==> config.mk <==
export PLATFORM = asap7
export DESIGN_NAME = mem_port_arbiter
export DESIGN_NICKNAME = d
export VERILOG_FILES = /design/src/rtl/arb_pkg.sv /design/src/rtl/mux_n.sv /design/src/rtl/rr_pick.sv /design/src/rtl/mem_port_arbiter.sv
export SDC_FILE = /design/constraint.sdc
export NUM_CORES = 1
export LEC_CHECK = 0
export BUFFER_PORTS_ARGS = -buffer_cell BUFx2_ASAP7_75t_R
export CAP_MARGIN = 20
export CELL_PAD_IN_SITES_DETAIL_PLACEMENT = 1
export CELL_PAD_IN_SITES_GLOBAL_PLACEMENT = 2
export CORE_UTILIZATION = 24
export CORNER = WC
export DETAILED_ROUTE_END_ITERATION = 8
export PLACE_DENSITY_LB_ADDON = 0.1
export SYNTH_ARGS = -nofsm -noshare
export SYNTH_HDL_FRONTEND = slang
export SYNTH_SLANG_ARGS = --single-unit
==> constraint.sdc <==
# times in ps, capacitances in fF
create_clock -name clk -period 435 [get_ports clk]
set_input_delay 21.75 -clock clk [delete_from_list [all_inputs] [get_ports clk]]
set_output_delay 21.75 -clock clk [all_outputs]
set_load 2 [all_outputs]
==> src/rtl/arb_pkg.sv <==
// Shared types and default sizes for the memory read-port arbiter.
// States, requester count and bus widths used across the slice.
package arb_pkg;

  typedef enum logic [1:0] {
    IDLE,
    ADDR,
    WAIT
  } arb_state_e;

  localparam int ARB_N_REQ  = 4;
  localparam int ARB_ADDR_W = 32;
  localparam int ARB_DATA_W = 32;
  localparam int ARB_CNT_W  = 16;

endpackage

==> src/rtl/mux_n.sv <==
// Parameterised N:1 mux over a packed bus of N equal-width fields.
// Field i sits at din[i*W +: W].
module mux_n #(
  parameter  int N     = 4,
  parameter  int W     = 32,
  localparam int SEL_W = $clog2(N)
) (
  input  logic [N*W-1:0]   din,
  input  logic [SEL_W-1:0] sel,
  output logic [W-1:0]     dout
);

  assign dout = din[sel*W +: W];

endmodule

==> src/rtl/rr_pick.sv <==
// Round-robin pick: first set request at or after ptr, wrapping.
// Purely combinational; any flags that some request is pending.
module rr_pick #(
  parameter  int N     = 4,
  localparam int SEL_W = $clog2(N)
) (
  input  logic [N-1:0]     req,
  input  logic [SEL_W-1:0] ptr,
  output logic [SEL_W-1:0] win,
  output logic             any
);

  logic [SEL_W:0] idx;

  // scan from farthest to nearest so the nearest set bit wins
  always_comb begin
    win = '0;
    idx = '0;
    any = |req;
    for (int k = N - 1; k >= 0; k--) begin
      idx = {1'b0, ptr} + (SEL_W+1)'(k);
      if (idx >= (SEL_W+1)'(N))
        idx = idx - (SEL_W+1)'(N);
      if (req[idx[SEL_W-1:0]])
        win = idx[SEL_W-1:0];
    end
  end

endmodule

==> src/rtl/mem_port_arbiter.sv <==
// Round-robin arbiter and sequencer for the shared memory read port.
// Optional per-requester grant counters: define ARB_PERF_CNT_EN.
module mem_port_arbiter
  import arb_pkg::*;
#(
  parameter  int N_REQ  = ARB_N_REQ,
  parameter  int ADDR_W = ARB_ADDR_W,
  parameter  int DATA_W = ARB_DATA_W,
  parameter  int CNT_W  = ARB_CNT_W,
  localparam int SEL_W  = $clog2(N_REQ)
) (
  input  logic                    clk,
  input  logic                    resetn,
  input  logic [N_REQ-1:0]        req_valid,
  input  logic [N_REQ*ADDR_W-1:0] req_addr,
  output logic [N_REQ-1:0]        req_ready,
  output logic [N_REQ-1:0]        rsp_valid,
  output logic [DATA_W-1:0]       rsp_data,
  output logic                    bus_valid,
  output logic [ADDR_W-1:0]       bus_addr,
  input  logic                    bus_ready,
  input  logic                    bus_rvalid,
  input  logic [DATA_W-1:0]       bus_rdata,
  output logic [SEL_W-1:0]        grant_sel,
  output logic                    busy,
  output logic [N_REQ*CNT_W-1:0]  perf_grants
);

  arb_state_e       state;
  arb_state_e       state_nx;
  logic [SEL_W-1:0] ptr;
  logic [SEL_W-1:0] ptr_nx;
  logic [SEL_W-1:0] win;
  logic             any;
  logic             grant;
  logic [N_REQ-1:0] sel_oh;
  logic [ADDR_W-1:0] sel_addr;

  rr_pick #(
    .N (N_REQ)
  ) u_pick (
    .req (req_valid),
    .ptr (ptr),
    .win (win),
    .any (any)
  );

  mux_n #(
    .N (N_REQ),
    .W (ADDR_W)
  ) u_mux (
    .din  (req_addr),
    .sel  (grant_sel),
    .dout (sel_addr)
  );

  assign grant  = (state == IDLE) && any;
  assign sel_oh = N_REQ'(1) << grant_sel;
  assign ptr_nx = (grant_sel == SEL_W'(N_REQ - 1))
                ? '0 : grant_sel + 1'b1;

  // next-state and handshake outputs
  always_comb begin
    state_nx  = state;
    bus_valid = 1'b0;
    bus_addr  = '0;
    req_ready = '0;
    busy      = (state != IDLE);
    unique case (state)
      IDLE: begin
        if (any)
          state_nx = ADDR;
      end
      ADDR: begin
        bus_valid = 1'b1;
        bus_addr  = sel_addr;
        if (bus_ready) begin
          req_ready = sel_oh;
          state_nx  = WAIT;
        end
      end
      WAIT: begin
        if (bus_rvalid)
          state_nx = IDLE;
      end
      default: state_nx = IDLE;
    endcase
  end

  // state, grant, pointer and registered response
  always_ff @(posedge clk or negedge resetn) begin
    if (!resetn) begin
      state     <= IDLE;
      ptr       <= '0;
      grant_sel <= '0;
      rsp_valid <= '0;
      rsp_data  <= '0;
    end else begin
      state     <= state_nx;
      rsp_valid <= '0;
      if (grant)
        grant_sel <= win;
      if (state == WAIT && bus_rvalid) begin
        rsp_valid <= sel_oh;
        rsp_data  <= bus_rdata;
        ptr       <= ptr_nx;
      end
    end
  end

`ifdef ARB_PERF_CNT_EN
  for (genvar i = 0; i < N_REQ; i++) begin : g_cnt
    logic [CNT_W-1:0] cnt;

    // saturating grant counter for requester i
    always_ff @(posedge clk or negedge resetn) begin
      if (!resetn)
        cnt <= '0;
      else if (grant && win == SEL_W'(i) && cnt != '1)
        cnt <= cnt + 1'b1;
    end

    assign perf_grants[i*CNT_W +: CNT_W] = cnt;
  end
`else
  assign perf_grants = '0;
`endif

endmodule

==> asap7_excerpts/config.mk <==
# Excerpt of asap7/config.mk
# The design's config.mk overrides what is set with ?=.
export DONT_USE_CELLS          = *x1p*_ASAP7* *xp*_ASAP7*
export DONT_USE_CELLS          += SDF* ICG*
export PLACE_DENSITY ?= 0.60
export MIN_ROUTING_LAYER       ?= M2
export MIN_CLK_ROUTING_LAYER   ?= M4
export MAX_ROUTING_LAYER       ?= M7
==> asap7_excerpts/tech.lef <==
# Excerpt of asap7/lef/asap7_tech_1x_201209.lef
LAYER M2
  TYPE ROUTING ;
  DIRECTION HORIZONTAL ;
  WIDTH 0.018 ;
  PITCH 0.045 0.036 ;
END M2
LAYER M3
  TYPE ROUTING ;
  DIRECTION VERTICAL ;
  PITCH 0.036 ;
  WIDTH 0.018 ;
END M3
LAYER M4
  TYPE ROUTING ;
  DIRECTION HORIZONTAL ;
  PITCH 0.048 ;
  WIDTH 0.024 ;
END M4
LAYER M5
  TYPE ROUTING ;
  DIRECTION VERTICAL ;
  PITCH 0.048 ;
  WIDTH 0.024 ;
END M5
LAYER M6
  TYPE ROUTING ;
  DIRECTION HORIZONTAL ;
  PITCH 0.064 ;
  WIDTH 0.032 ;
END M6
LAYER M7
  TYPE ROUTING ;
  DIRECTION VERTICAL ;
  PITCH 0.064 ;
  WIDTH 0.032 ;
  TYPE ROUTING ;
  DIRECTION VERTICAL ;
END M7
# Excerpt of asap7/lef/asap7sc7p5t_28_R_1x_220121a.lef
SITE asap7sc7p5t
  CLASS CORE ;
  SIZE 0.054 BY 0.270 ;
END asap7sc7p5t
==> asap7_excerpts/setRC.tcl <==
# Excerpt of asap7/setRC.tcl
# Resistance in kohm and capacitance in fF, per um of wire. Final timing uses extracted values instead.
set_layer_rc -layer M2 -resistance 4.62311E-02 -capacitance 1.84542E-01
set_layer_rc -layer M3 -resistance 3.63251E-02 -capacitance 1.53955E-01
set_layer_rc -layer M4 -resistance 2.03083E-02 -capacitance 1.89434E-01
set_layer_rc -layer M5 -resistance 1.93005E-02 -capacitance 1.71593E-01
set_layer_rc -layer M6 -resistance 1.18619E-02 -capacitance 1.76146E-01
set_layer_rc -layer M7 -resistance 1.25311E-02 -capacitance 1.47030E-01
set_wire_rc -signal -resistance 3.23151E-02 -capacitance 1.73323E-01
set_wire_rc -clock -resistance 5.13971E-02 -capacitance 1.44549E-01
==> asap7_excerpts/cells.lib <==
/* Excerpt of the cell library that the flow read, with its values unchanged. It holds, for a
   selection of cell families, the type with the most instances after synthesis of the first run. It
   also covers part of the worst setup path after synthesis of the first run. Some of that path's
   arcs have their delay table, with only the index points near the path's slews and loads. Where
   several tables fit an arc's edges, the slowest sets its delay; tables that set no delay on this
   path are left out. Units and nominal conditions, the same in each file, are given once.
   Everything else is left out. */
/* asap7/lib/NLDM/asap7sc7p5t_AO_RVT_SS_nldm_211120.lib.gz */
library (asap7sc7p5t_AO_RVT_SS_nldm_211120) {
  delay_model : table_lookup;
  capacitive_load_unit (1,ff);
  leakage_power_unit : "1pW";
  time_unit : "1ps";
  voltage_unit : "1V";
  nom_temperature : 100;
  nom_voltage : 0.63;
  operating_conditions (PVT_0P63V_100C) {
    process : 1;
    temperature : 100;
    voltage : 0.63;
  }
  lu_table_template (delay_template_7x7_x1) {
    variable_1 : input_net_transition;
    variable_2 : total_output_net_capacitance;
  }
  cell (AO21x1_ASAP7_75t_R) {
    area : 0.08748;
    leakage_power () {
      value : 1595.57;
    }
    pin (Y) {
      direction : output;
      function : "(A1 * A2) + (B)";
      timing () {
        related_pin : "B";
        timing_sense : positive_unate;
        timing_type : combinational;
        when : "(!A1 * A2)";
        cell_fall (delay_template_7x7_x1) {
          index_1 ("10, 20");
          index_2 ("0.72, 1.44, 2.88");
          values ( \
            "32.5565, 37.1781, 45.1118", \
            "34.9007, 39.5338, 47.4676" \
          );
        }
      }
    }
    pin (A1) {
      direction : input;
      capacitance : 0.514506;
      rise_capacitance : 0.514506;
      fall_capacitance : 0.50706;
    }
    pin (A2) {
      direction : input;
      capacitance : 0.528252;
      rise_capacitance : 0.528014;
      fall_capacitance : 0.528252;
    }
    pin (B) {
      direction : input;
      capacitance : 0.529141;
      rise_capacitance : 0.525341;
      fall_capacitance : 0.529141;
    }
  }
}
/* asap7/lib/NLDM/asap7sc7p5t_INVBUF_RVT_SS_nldm_220122.lib.gz */
library (asap7sc7p5t_INVBUF_RVT_SS_nldm_211120) {
  lu_table_template (delay_template_7x7_x1) {
    variable_1 : input_net_transition;
    variable_2 : total_output_net_capacitance;
  }
  cell (BUFx2_ASAP7_75t_R) {
    area : 0.0729;
    leakage_power () {
      value : 1885.9;
    }
    pin (Y) {
      direction : output;
      function : "A";
    }
    pin (A) {
      direction : input;
      capacitance : 0.5065;
      rise_capacitance : 0.5065;
      fall_capacitance : 0.506375;
    }
  }
  cell (BUFx3_ASAP7_75t_R) {
    area : 0.08748;
    pin (Y) {
      direction : output;
      function : "A";
      timing () {
        related_pin : "A";
        timing_sense : positive_unate;
        timing_type : combinational;
        cell_fall (delay_template_7x7_x1) {
          index_1 ("20, 40");
          index_2 ("1.44, 2.88, 5.76");
          values ( \
            "30.0864, 33.4763, 39.1304", \
            "37.0392, 40.4033, 46.0787" \
          );
        }
      }
    }
    pin (A) {
      direction : input;
      capacitance : 0.587707;
      rise_capacitance : 0.587656;
      fall_capacitance : 0.587707;
    }
  }
  cell (INVx1_ASAP7_75t_R) {
    area : 0.04374;
    leakage_power () {
      value : 707.158;
    }
    pin (Y) {
      direction : output;
      function : "!A";
    }
    pin (A) {
      direction : input;
      capacitance : 0.578766;
      rise_capacitance : 0.578766;
      fall_capacitance : 0.578112;
    }
  }
}
/* asap7/lib/NLDM/asap7sc7p5t_OA_RVT_SS_nldm_211120.lib.gz */
library (asap7sc7p5t_OA_RVT_SS_nldm_211120) {
  lu_table_template (delay_template_7x7_x1) {
    variable_1 : input_net_transition;
    variable_2 : total_output_net_capacitance;
  }
  cell (OA211x2_ASAP7_75t_R) {
    area : 0.11664;
    pin (Y) {
      direction : output;
      function : "(A1 * B * C) + (A2 * B * C)";
      timing () {
        related_pin : "A2";
        timing_sense : positive_unate;
        timing_type : combinational;
        cell_fall (delay_template_7x7_x1) {
          index_1 ("10, 20");
          index_2 ("1.44, 2.88");
          values ( \
            "50.0065, 56.1222", \
            "52.4528, 58.554" \
          );
        }
      }
    }
    pin (A1) {
      direction : input;
      capacitance : 0.452518;
      rise_capacitance : 0.450054;
      fall_capacitance : 0.452518;
    }
    pin (A2) {
      direction : input;
      capacitance : 0.481403;
      rise_capacitance : 0.481403;
      fall_capacitance : 0.480953;
    }
    pin (B) {
      direction : input;
      capacitance : 0.364942;
      rise_capacitance : 0.364942;
      fall_capacitance : 0.359935;
    }
    pin (C) {
      direction : input;
      capacitance : 0.375156;
      rise_capacitance : 0.375156;
      fall_capacitance : 0.368269;
    }
  }
}
/* asap7/lib/NLDM/asap7sc7p5t_SEQ_RVT_SS_nldm_220123.lib */
library (asap7sc7p5t_SEQ_RVT_SS_nldm_220123) {
  lu_table_template (delay_template_7x7) {
    variable_1 : input_net_transition;
    variable_2 : total_output_net_capacitance;
  }
  cell (DFFASRHQNx1_ASAP7_75t_R) {
    area : 0.37908;
    pin (QN) {
      direction : output;
      function : "IQN";
      timing () {
        related_pin : "CLK";
        timing_sense : non_unate;
        timing_type : rising_edge;
        cell_fall (delay_template_7x7) {
          index_1 ("5, 10");
          index_2 ("2.88, 5.76, 11.52");
          values ( \
            "103.894, 124.444, 157.11", \
            "105.75, 126.286, 158.988" \
          );
        }
      }
    }
    pin (CLK) {
      direction : input;
      capacitance : 0.433982;
      rise_capacitance : 0.433982;
      fall_capacitance : 0.433396;
    }
    pin (D) {
      direction : input;
      capacitance : 0.527811;
      rise_capacitance : 0.527811;
      fall_capacitance : 0.521693;
    }
    pin (RESETN) {
      direction : input;
      capacitance : 0.704025;
      rise_capacitance : 0.704025;
      fall_capacitance : 0.701066;
    }
    pin (SETN) {
      direction : input;
      capacitance : 1.02641;
      rise_capacitance : 1.02641;
      fall_capacitance : 1.0259;
    }
    ff (IQN,IQNN) {
      clear : "!SETN";
      clocked_on : "CLK";
      next_state : "!D";
      preset : "!RESETN";
    }
  }
}
/* asap7/lib/NLDM/asap7sc7p5t_SIMPLE_RVT_SS_nldm_211120.lib.gz */
library (asap7sc7p5t_SIMPLE_RVT_SS_nldm_211120) {
  cell (AND2x2_ASAP7_75t_R) {
    area : 0.08748;
    leakage_power () {
      value : 2258.46;
    }
    pin (Y) {
      direction : output;
      function : "(A * B)";
    }
    pin (A) {
      direction : input;
      capacitance : 0.447496;
      rise_capacitance : 0.447496;
      fall_capacitance : 0.437154;
    }
    pin (B) {
      direction : input;
      capacitance : 0.490388;
      rise_capacitance : 0.489888;
      fall_capacitance : 0.490388;
    }
  }
}
## After elaboration in Yosys (flattened, before gate mapping)

Index checks and enable logic that the tools add are counted.

- Logic and storage cells: 61
- Latch bits: 0
- RAM bits: 0
- Bits of input ports: 168
- Output and inout port bits: 140
- Memories: 0
- Bits in registers: 42
- ROM bits: 0

- Multipliers: 0
- Bitwise logic cells: 0
- Multiplexer cells: 26
- Reductions and logical operators: 6
- Equal/unequal tests: 6
- Add/subtract/negate cells: 8
- Div/mod/pow operators: 0
- Magnitude comparators: 8
- Shift-type cells: 2

Operators with widths:

| operator | count |
|---|---|
| indexed part select 128 x 8 -> 32 bit | 1 |
| 2-to-1 mux 32 bit | 1 |
| 2-to-1 mux 2 bit | 12 |
| < comparator 2 x 3 -> 1 bit (second input constant) | 4 |
| 2-to-1 mux 4 bit | 3 |
| >= comparator 3 bit (second input constant) | 3 |
| binary-select mux 1 bit (select 2 bit) | 4 |
| subtractor 2 x 1 -> 2 bit (second input constant) | 4 |
| adder 2 x 2 -> 3 bit (second input constant) | 2 |
| inequality test 2 bit (second input constant) | 3 |
| case mux 2 bit (3 select lines) | 1 |
| 2-to-1 mux 1 bit | 5 |
| == test 2 bit (second input constant) | 2 |
| OR reduction 4 bit | 1 |
| << shifter 1 x 2 -> 4 bit (first input constant) | 1 |
| adder 2 x 1 -> 3 bit (second input constant) | 1 |
| >= comparator 2 x 3 -> 1 bit (second input constant) | 1 |
| AND reduction 3 bit | 1 |
| adder 2 x 1 -> 2 bit (second input constant) | 1 |
| == test 2 x 1 -> 1 bit (second input constant) | 1 |
| logical AND 1 bit | 2 |
| zero test 2 bit | 1 |
| nonzero test 2 bit | 1 |

## Longest topological paths before layout

Gate-level depths: netlist of the first run.

- Depth after elaboration: 9
- Mapped depth: 6
- Gate-level depth less buffers: 5

## By module

A second synthesis of the first run with hierarchy kept.

- Cells, all modules: 558
- Area total of the unflattened synthesis: 61.178 sq um

Modules (own cells, without submodules):

| module | area each (sq um) | seq. area each (sq um) | times used | cells each |
|---|---|---|---|---|
| mem_port_arbiter | 36.304 | 15.921 | 1 | 298 |
| mux_n | 23.445 | 0.000 | 1 | 245 |
| rr_pick | 1.429 | 0.000 | 1 | 15 |

## Worst setup path after synthesis of the first run

No wires, ideal clock.

- Path kind: reg2out
- Start: register grant_sel[0]
- End: output bus_addr[10]
- Cell stages (with the launch flop): 7
- Arrival: 363.8 ps
- Path buffers: 3
- Required time: 413.2 ps
- Slack: 49.4 ps
- Cells stage by stage: DFFASRHQNx1 BUFx6f BUFx3 AND2x2 AO21x1 OA211x2 BUFx6f

- Word-level cells in the longest chain between the ends: 2

Ends and longest elaborated chain:

| item | RTL line | RTL |
|---|---|---|
| start: declaration | mem_port_arbiter.sv:24 | `output logic [SEL_W-1:0] grant_sel,` |
| start signal: assignment | mem_port_arbiter.sv:102 | `grant_sel <= win;` |
| indexed part select 128 x 8 -> 32 bit | mux_n.sv:13 | `assign dout = din[sel*W +: W];` |
| 2-to-1 mux 32 bit | mem_port_arbiter.sv:69 | `unique case (state)` |
| end: declaration | mem_port_arbiter.sv:20 | `output logic [ADDR_W-1:0] bus_addr,` |

No other way between the ends.

## Worst setup path in the final report of the first run

- Start: register grant_sel[0]
- End: output bus_addr[19]

Same word-level chain as after synthesis.

## Use of the excerpt's cells after synthesis of the first run

Instances and area:

| cell type | count | total area (sq um) |
|---|---|---|
| AO21x1 | 102 | 8.923 |
| AND2x2 | 100 | 8.748 |
| BUFx2 | 81 | 5.905 |
| INVx1 | 45 | 1.968 |
| DFFASRHQNx1 | 42 | 15.921 |
| OA211x2 | 33 | 3.849 |
| BUFx3 | 10 | 0.875 |
| types not in the excerpt (18) | 103 | 11.329 |
| all cells | 516 | 57.518 |

## Cell delays on the worst setup path before layout of the first run

No wires, ideal clock.

- Path kind: reg2out
- Clock arrival at the launching flip-flop: 0.0 ps

Arc by arc:

| cell type | pins | edges | input transition (ps) | fanout | load capacitance (fF) | cell delay (ps) | output arrival (ps) |
|---|---|---|---|---|---|---|---|
| DFFASRHQNx1 | CLK -> QN | rise -> fall | 0.0 | 7 | 7.52 | 132.5 | 132.5 |
| BUFx6f | A -> Y | fall -> fall | 102.8 | 10 | 5.18 | 52.6 | 185.2 |
| BUFx3 | A -> Y | fall -> fall | 20.2 | 10 | 4.37 | 36.5 | 221.7 |
| AND2x2 | A -> Y | fall -> fall | 22.0 | 1 | 0.53 | 32.7 | 254.3 |
| AO21x1 | B -> Y | fall -> fall | 11.2 | 1 | 0.48 | 31.3 | 285.6 |
| OA211x2 | A2 -> Y | fall -> fall | 13.3 | 1 | 1.12 | 49.5 | 335.1 |
| BUFx6f | A -> Y | fall -> fall | 22.9 | 1 | 2.00 | 28.8 | 363.8 |

- Arrival: 363.8 ps
- Required time: 413.3 ps
- Slack: 49.4 ps

==> qor.txt, run 1 <==
====================================================================================================
Top-Level Pins ........................................................................          308
Area of the core ......................................................................    237.7 um2
Hold Path Class .......................................................................       in2reg
Most frequent standard cell in the layout excluding fill and tap cells ................ BUFx2_ASAP7_75t_R
Worst reg-to-reg path cell count ......................................................            5
Seq/Total Area, Yosys .................................................................       27.68%
Unrepaired setup endpoints after global routing .......................................         true
Width of the chip .....................................................................     17.48 um
Max-slew violations ...................................................................            0
Hold Path Sink ........................................................................     state[1]
Synthesized area per cell .............................................................   0.1115 um2
R2r setup slk .........................................................................        64 ps
Nets ..................................................................................          974
DIE HEIGHT ............................................................................     17.48 um
Clock skew after layout ...............................................................     4.128 ps
Crit Path Category ....................................................................      reg2out
Via count of the routed design ........................................................         5190
M4 wire length ........................................................................       214 um
#FFs+latches synth ....................................................................           42
Highest-count cells in the layout ignoring fill and taps .............................. 264 x BUFx2_ASAP7_75t_R, 102 x AO21x1_ASAP7_75t_R, 94 x AND2x2_ASAP7_75t_R
Cell Area, Synth ......................................................................    57.52 um2
Total setup violations reported at the end of the flow ................................           32
H-Tree Level Count ....................................................................            2
Row Count .............................................................................           57
Worst endpoint data arrival time ......................................................       450 ps
Dominant cell type by area after synthesis ............................................ DFFASRHQNx1_ASAP7_75t_R
Total gr overflow .....................................................................            0
Final period util .....................................................................       108.5%
Type of element capturing the critical path ...........................................  output port
Port buffer count .....................................................................          243
Most used flip-flop cell after synthesis .............................................. DFFASRHQNx1_ASAP7_75t_R
Starting DRC count in detailed routing ................................................           92
Total leakage power ...................................................................     964.3 nW
Clk buf depth .........................................................................            2
Layout cell share with drive strength beyond 1 ........................................       61.09%
Worst hold-check slack ................................................................     4.351 ps
Unique cell type count in the Yosys netlist ...........................................           25
Share of flip-flops with an asynchronous set or reset after synthesis .................       100.0%
Worst-Skew Late Latency ...............................................................        81 ps
Launch instance of the worst register-to-register path ................................     state[1]
Cells after Synth .....................................................................          516
Clock root buffer master .............................................................. BUFx4_ASAP7_75t_R
Cell count of the worst hold path .....................................................            3
Drt wl/cell ...........................................................................     2.011 um
Inserted Clock Buffers ................................................................            5
Slew at the pin closest to its max-slew limit .........................................     126.1 ps
Length of routed M3 wiring ............................................................       799 um
Violations in the final reports ....................................................... negative setup slack
Hold Fails Final Rpt ..................................................................            0
Clock-pin slew reported for the worst setup and hold paths after clock tree synthesis .        37 ps
Fillers ...............................................................................         1579
Area enclosed by the die boundary .....................................................    305.6 um2
Drt pass-1 iters ......................................................................            2
Data required time at the worst endpoint ..............................................       413 ps
TritonCTS clock tree ..................................................................        built
Element type at the critical path start ...............................................     register
Clock sink count ......................................................................           42
Final critical-path required period ...................................................     472.1 ps
Hold wc startpoint ....................................................................    bus_ready
Maximum capacitance violations ........................................................            0
Terminus of the critical flop-to-flop path ............................................  rsp_data[6]
Maximum fanout along the worst path ...................................................           11
Area growth from synthesis to final layout ............................................       40.03%
All-Layer GR Usage ....................................................................       7.111%
Max Clk Rate ..........................................................................     2118 MHz
Remaining design rule violation count .................................................            0
Final antenna-violating net count .....................................................            0
Setup ws final ........................................................................    -37.08 ps
Cell types with the largest area share after synthesis ................................ DFFASRHQNx1_ASAP7_75t_R 28%, AO21x1_ASAP7_75t_R 16%, AND2x2_ASAP7_75t_R 15%
Post-DP HPWL ..........................................................................      1515 um
Run status ............................................................................ finished with violations
Final antenna diode count .............................................................            0
YS warnings ...........................................................................            1
Average vias per placed instance ......................................................        5.635
Weighted congestion reported at the end of routability-driven placement ...............       0.5400
Fraction of post-synthesis cell area in the top cell type by area .....................       27.68%
Total Wirelength ......................................................................      1852 um
Slew headroom .........................................................................       60.59%
Post-route M2 wirelength ..............................................................       632 um
Starting Density ......................................................................       24.20%
Pwr dens .............................................................................. 10580 mW/mm2
Vias in the first global route ........................................................         5571
Largest net degree at the start of global routing .....................................           38
Worst IR Drop VDD .....................................................................      2840 uV
Final Util ............................................................................       33.89%
Global-route wire length before repair ................................................      2748 um
====================================================================================================
-- metrics by stage --
stage	setup WS (ps)	std cells	total power, mW	setup TNS, ps	cell area, um2
final	-37.08	921	0.8519	-1005	80.54
after global routing	-51.40	921	0.8949	-1442	80.54
after CTS	-37.55	921	0.8311	-1063	79.02
after detailed placement	15.05	871	0.7229	0	73.38
after global placement	20.59	871	0.7203	0	73.38
after floorplan	49.43	620	0.6738	0	62.07
-- worst max-delay path, cell delays in order, from the launching register on --
cell                     delay, ps
DFFASRHQNx1_ASAP7_75t_R         97
BUFx6f_ASAP7_75t_R              46
BUFx6f_ASAP7_75t_R              36
AND2x2_ASAP7_75t_R              32
AO21x1_ASAP7_75t_R              33
OR2x2_ASAP7_75t_R               34
OA211x2_ASAP7_75t_R             52
BUFx2_ASAP7_75t_R               36
-- per-layer routing --
| layer | part of all wire [%] | vias to the layer above | global-route usage (%) |
|---|---|---|---|
| M7 | 0 | - | 0 |
| M6 | 0 | 0 | 0 |
| M5 | 11 | 0 | 4.492 |
| M4 | 12 | 178 | 3.683 |
| M3 | 43 | 380 | 13.51 |
| M2 | 34 | 2593 | 13.47 |
| M1 | - | 2039 | - |
-- power by group --
part / switching (mW) / internal [mW]
Combinational: 0.275 / 0.360
Clock: 0.0302 / 0.0307
Sequential: 0.0157 / 0.139
-- registers in the layout, summed over array words and instances, names as in the netlist --
register	cells
rsp_data	32
rsp_valid	4
ptr	2
grant_sel	2
state	2
-- logic make-up (layout without fill, tap and decap cells) --
group                      after synthesis  count (layout)  share of synthesized area, %
other                                    2             106                        0.1521
adders and majority gates                1               1                        0.2281
AOI/OAI and AO/OA                      144             144                         23.88
DFF                                     42              42                         27.68
and+or+nand+nor                        152             152                         23.32
buffers and inverters                  175             362                         24.74
-- final cells by class --
class	instances	area, um2	share of cell area, %
clock buffer	7	0.8894	1.104
clock inverter	1	0.08748	0.1086
inverter	47	2.362	2.933
multi-input combinational	297	27.63	34.30
sequential	42	15.92	19.77
tap	114	3.324	4.127
tie	106	4.636	5.757
timing repair buffer	307	25.69	31.90
-- synth_stat cells, drive strengths merged (2+ instances only) --
master and number:
NAND2 2, AND3 7, BUF 128, AND4 2
OA211 33, INV 47, OR2 35, OA21 6
AND2 100, AOI21 2, AO21 102, DFFASRHQN 42
OR3 3
-- worst max path at each step --
| stage | start | endpoint | slack (ps) | cells past startpoint |
|---|---|---|---|---|
| 2_1_floorplan | grant_sel[0] | bus_addr[10] | 49 | 6 |
| 3_3_place_gp | grant_sel[0] | bus_addr[11] | 21 | 6 |
| 3_5_place_dp | grant_sel[0] | bus_addr[13] | 15 | 6 |
| 4_1_cts | grant_sel[0] | bus_addr[19] | -38 | 7 |
| 5_1_grt | grant_sel[0] | bus_addr[19] | -51 | 7 |
| 6_report | grant_sel[0] | bus_addr[19] | -37 | 7 |
-- timing repair --
item | in CTS | in global routing
cloned | 0 | 0
hold buffers | 37 | 0
setup endpoints to repair | 37 | 32
setup buffers | 5 | 0
hold endpoints to repair | 62 | 0
pin swaps | 0 | 0
gates resized for setup | 34 | 37
(Power assumes the default switching activity.)
==> run 2: changes to the inputs <==
Settings changed: ABC_AREA from default to 1, CORE_UTILIZATION 24 to 22.
==> run 2 against run 1 <==
The flow still finishes with violations (negative setup slack). Clock skew increased by 0.35 ps. Combinational power decreased by 6.1%. Synthesized cell count decreased by 23%. Critical endpoint unchanged. Largest cell class is now non-clock buffers.
==> qor.txt, run 2 <==
====================================================================================================
Run status ............................................................................ finished with violations
Violations in the final reports ....................................................... negative setup slack
Final period util .....................................................................       102.6%
Highest-count cells in the layout ignoring fill and taps .............................. 304 x BUFx2_ASAP7_75t_R, 64 x TIELOx1_ASAP7_75t_R, 45 x AO22x1_ASAP7_75t_R
Post-DP HPWL ..........................................................................      1425 um
Hold Path Class .......................................................................       in2reg
Nets ..................................................................................          932
Top-Level Pins ........................................................................          308
Clock skew after layout ...............................................................     4.480 ps
Starting Density ......................................................................       22.47%
All-Layer GR Usage ....................................................................       7.660%
Hold Fails Final Rpt ..................................................................            0
Max-slew violations ...................................................................            0
Top cell by count, worst path ......................................................... BUFx2_ASAP7_75t_R
Data required time at the worst endpoint ..............................................       413 ps
Fillers ...............................................................................         1480
Final antenna-violating net count .....................................................            0
Highest cell delay on the worst timing path ...........................................       106 ps
Weighted congestion reported at the end of routability-driven placement ...............       0.5757
Row Count .............................................................................           54
Post-route M2 wirelength ..............................................................       593 um
Slew at the pin closest to its max-slew limit .........................................     173.1 ps
Worst endpoint data arrival time ......................................................       425 ps
Worst reg-to-reg path cell count ......................................................            5
Average vias per placed instance ......................................................        5.625
DIE HEIGHT ............................................................................     16.82 um
Final antenna diode count .............................................................            0
Dominant cell type by area after synthesis ............................................ DFFASRHQNx1_ASAP7_75t_R
Largest registers ranked by flip-flop count ........................................... rsp_data (32), rsp_valid (4)
Most used flip-flop cell after synthesis .............................................. DFFASRHQNx1_ASAP7_75t_R
Via count of the routed design ........................................................         4911
Share of flip-flops with an asynchronous set or reset after synthesis .................       100.0%
Clock-pin slew reported for the worst setup and hold paths after clock tree synthesis .        36 ps
Register with the most flip-flops .....................................................     rsp_data
Worst Setup Slack post-DPL ............................................................     40.04 ps
Cells after Synth .....................................................................          399
H-Tree Level Count ....................................................................            2
Clock root buffer master .............................................................. BUFx4_ASAP7_75t_R
Most instantiated cells after synthesis ............................................... 81 x BUFx2_ASAP7_75t_R, 65 x AO22x1_ASAP7_75t_R, 45 x NOR2x1_ASAP7_75t_R
Area growth from synthesis to final layout ............................................       60.67%
Layout cell share with drive strength beyond 1 ........................................       55.29%
Total Wirelength ......................................................................      1862 um
Clock sink count ......................................................................           42
Most frequent standard cell in the layout excluding fill and tap cells ................ BUFx2_ASAP7_75t_R
Cell Area, Synth ......................................................................    48.30 um2
Final-layout setup total negative slack ...............................................    -217.5 ps
Length of routed M3 wiring ............................................................       782 um
YS warnings ...........................................................................            1
Pwr dens .............................................................................. 10760 mW/mm2
Global-route wire length before repair ................................................      2717 um
Max Clk Rate ..........................................................................     2240 MHz
Worst IR Drop VDD .....................................................................      2705 uV
Total leakage power ...................................................................     839.7 nW
Port buffer count .....................................................................          243
Number of flip-flops in the largest register ..........................................           32
Maximum capacitance violations ........................................................            0
#FFs+latches synth ....................................................................           42
Slowest library cell on the worst path ................................................ DFFASRHQNx1_ASAP7_75t_R
Seq/Total Area, Yosys .................................................................       32.96%
Largest net degree at the start of global routing .....................................           43
Starting DRC count in detailed routing ................................................           69
Area of the core ......................................................................    214.9 um2
Cell types with the largest area share after synthesis ................................ DFFASRHQNx1_ASAP7_75t_R 33%, AO22x1_ASAP7_75t_R 18%, BUFx2_ASAP7_75t_R 12%
Drt wl/cell ...........................................................................     2.133 um
Synthesized area per cell .............................................................   0.1211 um2
Total setup violations reported at the end of the flow ................................           32
Cell count of the worst hold path .....................................................            4
Worst-Skew Late Latency ...............................................................        81 ps
Maximum fanout along the worst path ...................................................           17
Unique cell type count in the Yosys netlist ...........................................           25
Drt pass-1 iters ......................................................................            2
Critical path, cell by cell ........................................................... BUFx2 -> INVx2 -> NOR2x2 -> BUFx6f -> AO22x1 -> OA21x2 -> BUFx2
Unrepaired setup endpoints after global routing .......................................         true
Remaining design rule violation count .................................................            0
Final critical-path required period ...................................................     446.3 ps
Width of the chip .....................................................................     16.82 um
Clk buf depth .........................................................................            2
Type of element capturing the critical path ...........................................  output port
M4 wire length ........................................................................       352 um
Area enclosed by the die boundary .....................................................    282.8 um2
Inserted Clock Buffers ................................................................            5
Most repeated cell in the gate-level netlist after synthesis .......................... BUFx2_ASAP7_75t_R
Total gr overflow .....................................................................            0
Setup ws final ........................................................................    -11.34 ps
R2r setup slk .........................................................................        44 ps
Crit Path Category ....................................................................      reg2out
Fraction of post-synthesis cell area in the top cell type by area .....................       32.96%
Final Util ............................................................................       36.11%
TritonCTS clock tree ..................................................................        built
Slew headroom .........................................................................       45.89%
Element type at the critical path start ...............................................     register
Vias in the first global route ........................................................         5112
====================================================================================================
-- run 2: power breakdown --
part           total [mW]  internal, mW  leakage (nW)  switching (mW)
Sequential          0.178         0.147          97.2          0.0308
Combinational       0.597         0.311           726           0.285
Clock              0.0602        0.0315          16.7          0.0286
Total               0.835         0.490           840           0.345
-- run 2: through the flow --
step | total power [mW] | area, um2 | hold slack (ps) | cells
after global routing | 0.8770 | 77.61 | 12.87 | 873
after floorplan | 0.5512 | 52.85 | -6.498 | 503
after global placement | 0.6887 | 67.87 | 58.45 | 776
after CTS | 0.7903 | 75.32 | 11.24 | 863
after detailed placement | 0.6896 | 67.87 | 58.56 | 776
final | 0.8352 | 77.61 | 12.58 | 873
-- run 2: path summary, 6_finish.rpt --
check	from	end
max	grant_sel[1]	bus_addr[19]
min reg2reg	rsp_data[2]	rsp_data[2]
min in group asynchronous	resetn	rsp_data[25]
min	bus_ready	state[0]
max reg2reg	state[1]	rsp_data[7]
max in group asynchronous	resetn	state[0]
-- run 2: routing by layer --
layer	vias to the layer above	track usage (%)	part of all wire [%]
M2	2464	13.57	32
M4	145	7.690	19
M3	399	13.53	42
M1	1901	-	-
M6	0	0	0
M5	2	3.414	7.2
M7	-	0	0
-- run 2: what timing repair did --
item,4_1_cts,5_1_grt
endpoints found under the setup margin,36,36
gates cloned,4,4
pin swaps,0,5
hold buffers,71,0
setup buffers,4,6
resized for setup,26,59
hold endpoints to repair,59,0
-- run 2: cells by family after synthesis --
logic type,share of synthesized area (%)
AOI/OAI and AO/OA,34.08
xor gates and xnor gates,0.7244
buffers and inverters,18.62
DFF,32.96
other,0.1811
and+or+nand+nor,13.43
-- run 2: area by class of cell --
type | count | area, um2 | share of cell area [%]
timing repair buffer | 343 | 26.93 | 34.70
clock buffer | 8 | 0.9623 | 1.240
sequential | 42 | 15.92 | 20.51
tap | 108 | 3.149 | 4.058
inverter | 46 | 2.187 | 2.818
tie | 106 | 4.636 | 5.974
multi-input combinational | 220 | 23.82 | 30.70
-- run 2: critical path, delay by kind of cell, from the launching register on --
family | cells | cell delay [ps]
buffers and inverters | 4 | 130
flip-flops | 1 | 106
AO/OA/AOI/OAI | 2 | 81
AND/OR/NAND/NOR | 1 | 21
==> run 3: changes to the inputs <==
Settings changed: CTS_CLUSTER_DIAMETER from default to 15, PLACE_DENSITY from default to 0.86, PLACE_DENSITY_LB_ADDON 0.1 to default, REMOVE_ABC_BUFFERS from default to 1.
==> run 3 against run 2 <==
The run still ends with negative setup slack unresolved. Sequential cell count is the same. Utilization up 0.22 points. Sequential power hardly changed. Non-clock buffer count is 2 lower. Hold slack worse by 3.6 ps. Cell count down 0.23%. Clock-buffer cell count down 3. Setup slack worse by 7.1 ps. Critical path type unchanged. Critical endpoint is now bus_addr[7].
==> qor.txt, run 3 (synthesized netlist as in run 2, its figures left out) <==
====================================================================================================
Setup ws final ........................................................................    -18.40 ps
Element type at the critical path start ...............................................     register
Final Util ............................................................................       36.33%
Data required time at the worst endpoint ..............................................       413 ps
Largest net degree at the start of global routing .....................................           31
Clock skew after layout ...............................................................     5.855 ps
Worst setup path end ..................................................................  bus_addr[7]
Terminus of the critical flop-to-flop path ............................................ rsp_data[21]
Design Area, Final ....................................................................    78.09 um2
All-Layer GR Usage ....................................................................       7.656%
Type of element capturing the critical path ...........................................  output port
Drt wl/cell ...........................................................................     2.101 um
Layout cell share with drive strength beyond 1 ........................................       53.34%
Path length in cells of the critical path .............................................            6
Worst Setup Slack post-DPL ............................................................     38.90 ps
Worst IR Drop VDD .....................................................................      2003 uV
Total setup violations reported at the end of the flow ................................           32
Starting DRC count in detailed routing ................................................           59
Total gr overflow .....................................................................            0
R2r setup slk .........................................................................        40 ps
Critical path launch point ............................................................ grant_sel[1]
Final antenna diode count .............................................................            0
Max Clk Rate ..........................................................................     2206 MHz
Kind of cell with the highest combined delay on the critical path .....................   flip-flops
Slew headroom .........................................................................       41.17%
Drt pass-1 iters ......................................................................            4
Final-layout setup total negative slack ...............................................    -494.0 ps
Violations in the final reports ....................................................... negative setup slack
Launch instance of the worst register-to-register path ................................     state[1]
Slew at the pin closest to its max-slew limit .........................................     188.2 ps
WP buf/inv ............................................................................            3
Highest-count cells in the layout ignoring fill and taps .............................. 296 x BUFx2_ASAP7_75t_R, 64 x TIELOx1_ASAP7_75t_R, 57 x AO22x1_ASAP7_75t_R
Clock root buffer master .............................................................. BUFx4_ASAP7_75t_R
Remaining design rule violation count .................................................            0
Top cell by count, worst path ......................................................... BUFx6f_ASAP7_75t_R
Worst hold-check slack ................................................................     8.938 ps
Run status ............................................................................ finished with violations
Clock sink count ......................................................................           42
Worst endpoint data arrival time ......................................................       432 ps
Nets ..................................................................................          930
Unrepaired setup endpoints after global routing .......................................         true
Via count of the routed design ........................................................         4874
Port buffer count .....................................................................          243
Total Wirelength ......................................................................      1830 um
Crit Path Category ....................................................................      reg2out
Number of cells in the design after placement .........................................          782
Hold Fails Final Rpt ..................................................................            0
Total leakage power ...................................................................     878.4 nW
Clock-pin slew reported for the worst setup and hold paths after clock tree synthesis .        40 ps
Highest cell delay on the worst timing path ...........................................       121 ps
TritonCTS clock tree ..................................................................        built
Hold Path Class .......................................................................       in2reg
Register with the most flip-flops .....................................................     rsp_data
Largest registers ranked by flip-flop count ........................................... rsp_data (32), rsp_valid (4)
Top-Level Pins ........................................................................          308
Maximum fanout along the worst path ...................................................            6
Weighted congestion reported at the end of routability-driven placement ...............       0.6129
Inserted Clock Buffers ................................................................            5
Vias in the first global route ........................................................         5104
Starting Density ......................................................................       22.47%
Slowest library cell on the worst path ................................................ DFFASRHQNx1_ASAP7_75t_R
Final period util .....................................................................       104.2%
Worst-Skew Late Latency ...............................................................        82 ps
Area of the core ......................................................................    214.9 um2
Global-route wire length before repair ................................................      2742 um
Width of the chip .....................................................................     16.82 um
Final Power ...........................................................................    0.8351 mW
Area enclosed by the die boundary .....................................................    282.8 um2
DIE HEIGHT ............................................................................     16.82 um
Pwr dens .............................................................................. 10690 mW/mm2
Maximum capacitance violations ........................................................            0
Area growth from synthesis to final layout ............................................       61.66%
Final antenna-violating net count .....................................................            0
Max-slew violations ...................................................................            0
Average vias per placed instance ......................................................        5.596
Critical path, cell by cell ........................................................... BUFx3 -> AND2x4 -> BUFx6f -> AO22x2 -> OA21x2 -> BUFx6f
Placed standard-cell area .............................................................    68.41 um2
Most frequent standard cell in the layout excluding fill and tap cells ................ BUFx2_ASAP7_75t_R
Clk buf depth .........................................................................            2
Worst reg-to-reg path cell count ......................................................            4
Number of flip-flops in the largest register ..........................................           32
Post-route non-filler standard cell count .............................................          871
H-Tree Level Count ....................................................................            2
Post-DP HPWL ..........................................................................      1423 um
Row Count .............................................................................           54
Final critical-path required period ...................................................     453.4 ps
====================================================================================================
[run 3: worst min path at each step]
stage	from	cells after the start	to
detailed placement	bus_rdata[19]	2	rsp_data[19]
global route	bus_ready	4	state[0]
finish	bus_ready	4	state[0]
global placement	bus_rdata[10]	2	rsp_data[10]
floorplan	resetn	0	grant_sel[0]
CTS	bus_ready	4	state[0]
[run 3: final cells by class]
| cell class | instances | area [um2] |
|---|---|---|
| Sequential cell | 42 | 15.92 |
| Tie cell | 106 | 4.636 |
| Inverter | 46 | 2.158 |
| Clock inverter | 3 | 0.2479 |
| Tap cell | 108 | 3.149 |
| Fill cell | 1427 | 136.8 |
| Clock buffer | 5 | 0.5103 |
| Timing Repair Buffer | 341 | 27.94 |
| Multi-Input combinational cell | 220 | 23.53 |
[run 3: timing repair]
action | in CTS | in global routing
setup buffers | 9 | 0
hold endpoints to repair | 61 | 0
endpoints found under the setup margin | 33 | 33
resized for setup | 53 | 32
pin swaps | 0 | 17
gates cloned | 0 | 1
hold buffers | 71 | 0
[run 3: worst min-delay path: stages]
cell,delay [ps]
BUFx2_ASAP7_75t_R,20
BUFx2_ASAP7_75t_R,33
INVx1_ASAP7_75t_R,13
AO21x1_ASAP7_75t_R,31
[run 3: per-layer routing]
layer	part of all wire [%]	track usage (%)	wire length [um]	vias to the layer above
M1	-	-	-	1898
M2	33	14.37	612	2446
M3	42	14.17	774	424
M4	20	7.356	361	106
M5	4.5	1.945	82	0
M6	0	0	0	0
M7	0	0	0	-
[run 3: where the power goes]
group          internal [mW]  total, mW  switching, mW
clock network         0.0189     0.0498         0.0309
registers              0.147      0.181         0.0334
logic                  0.323      0.605          0.281
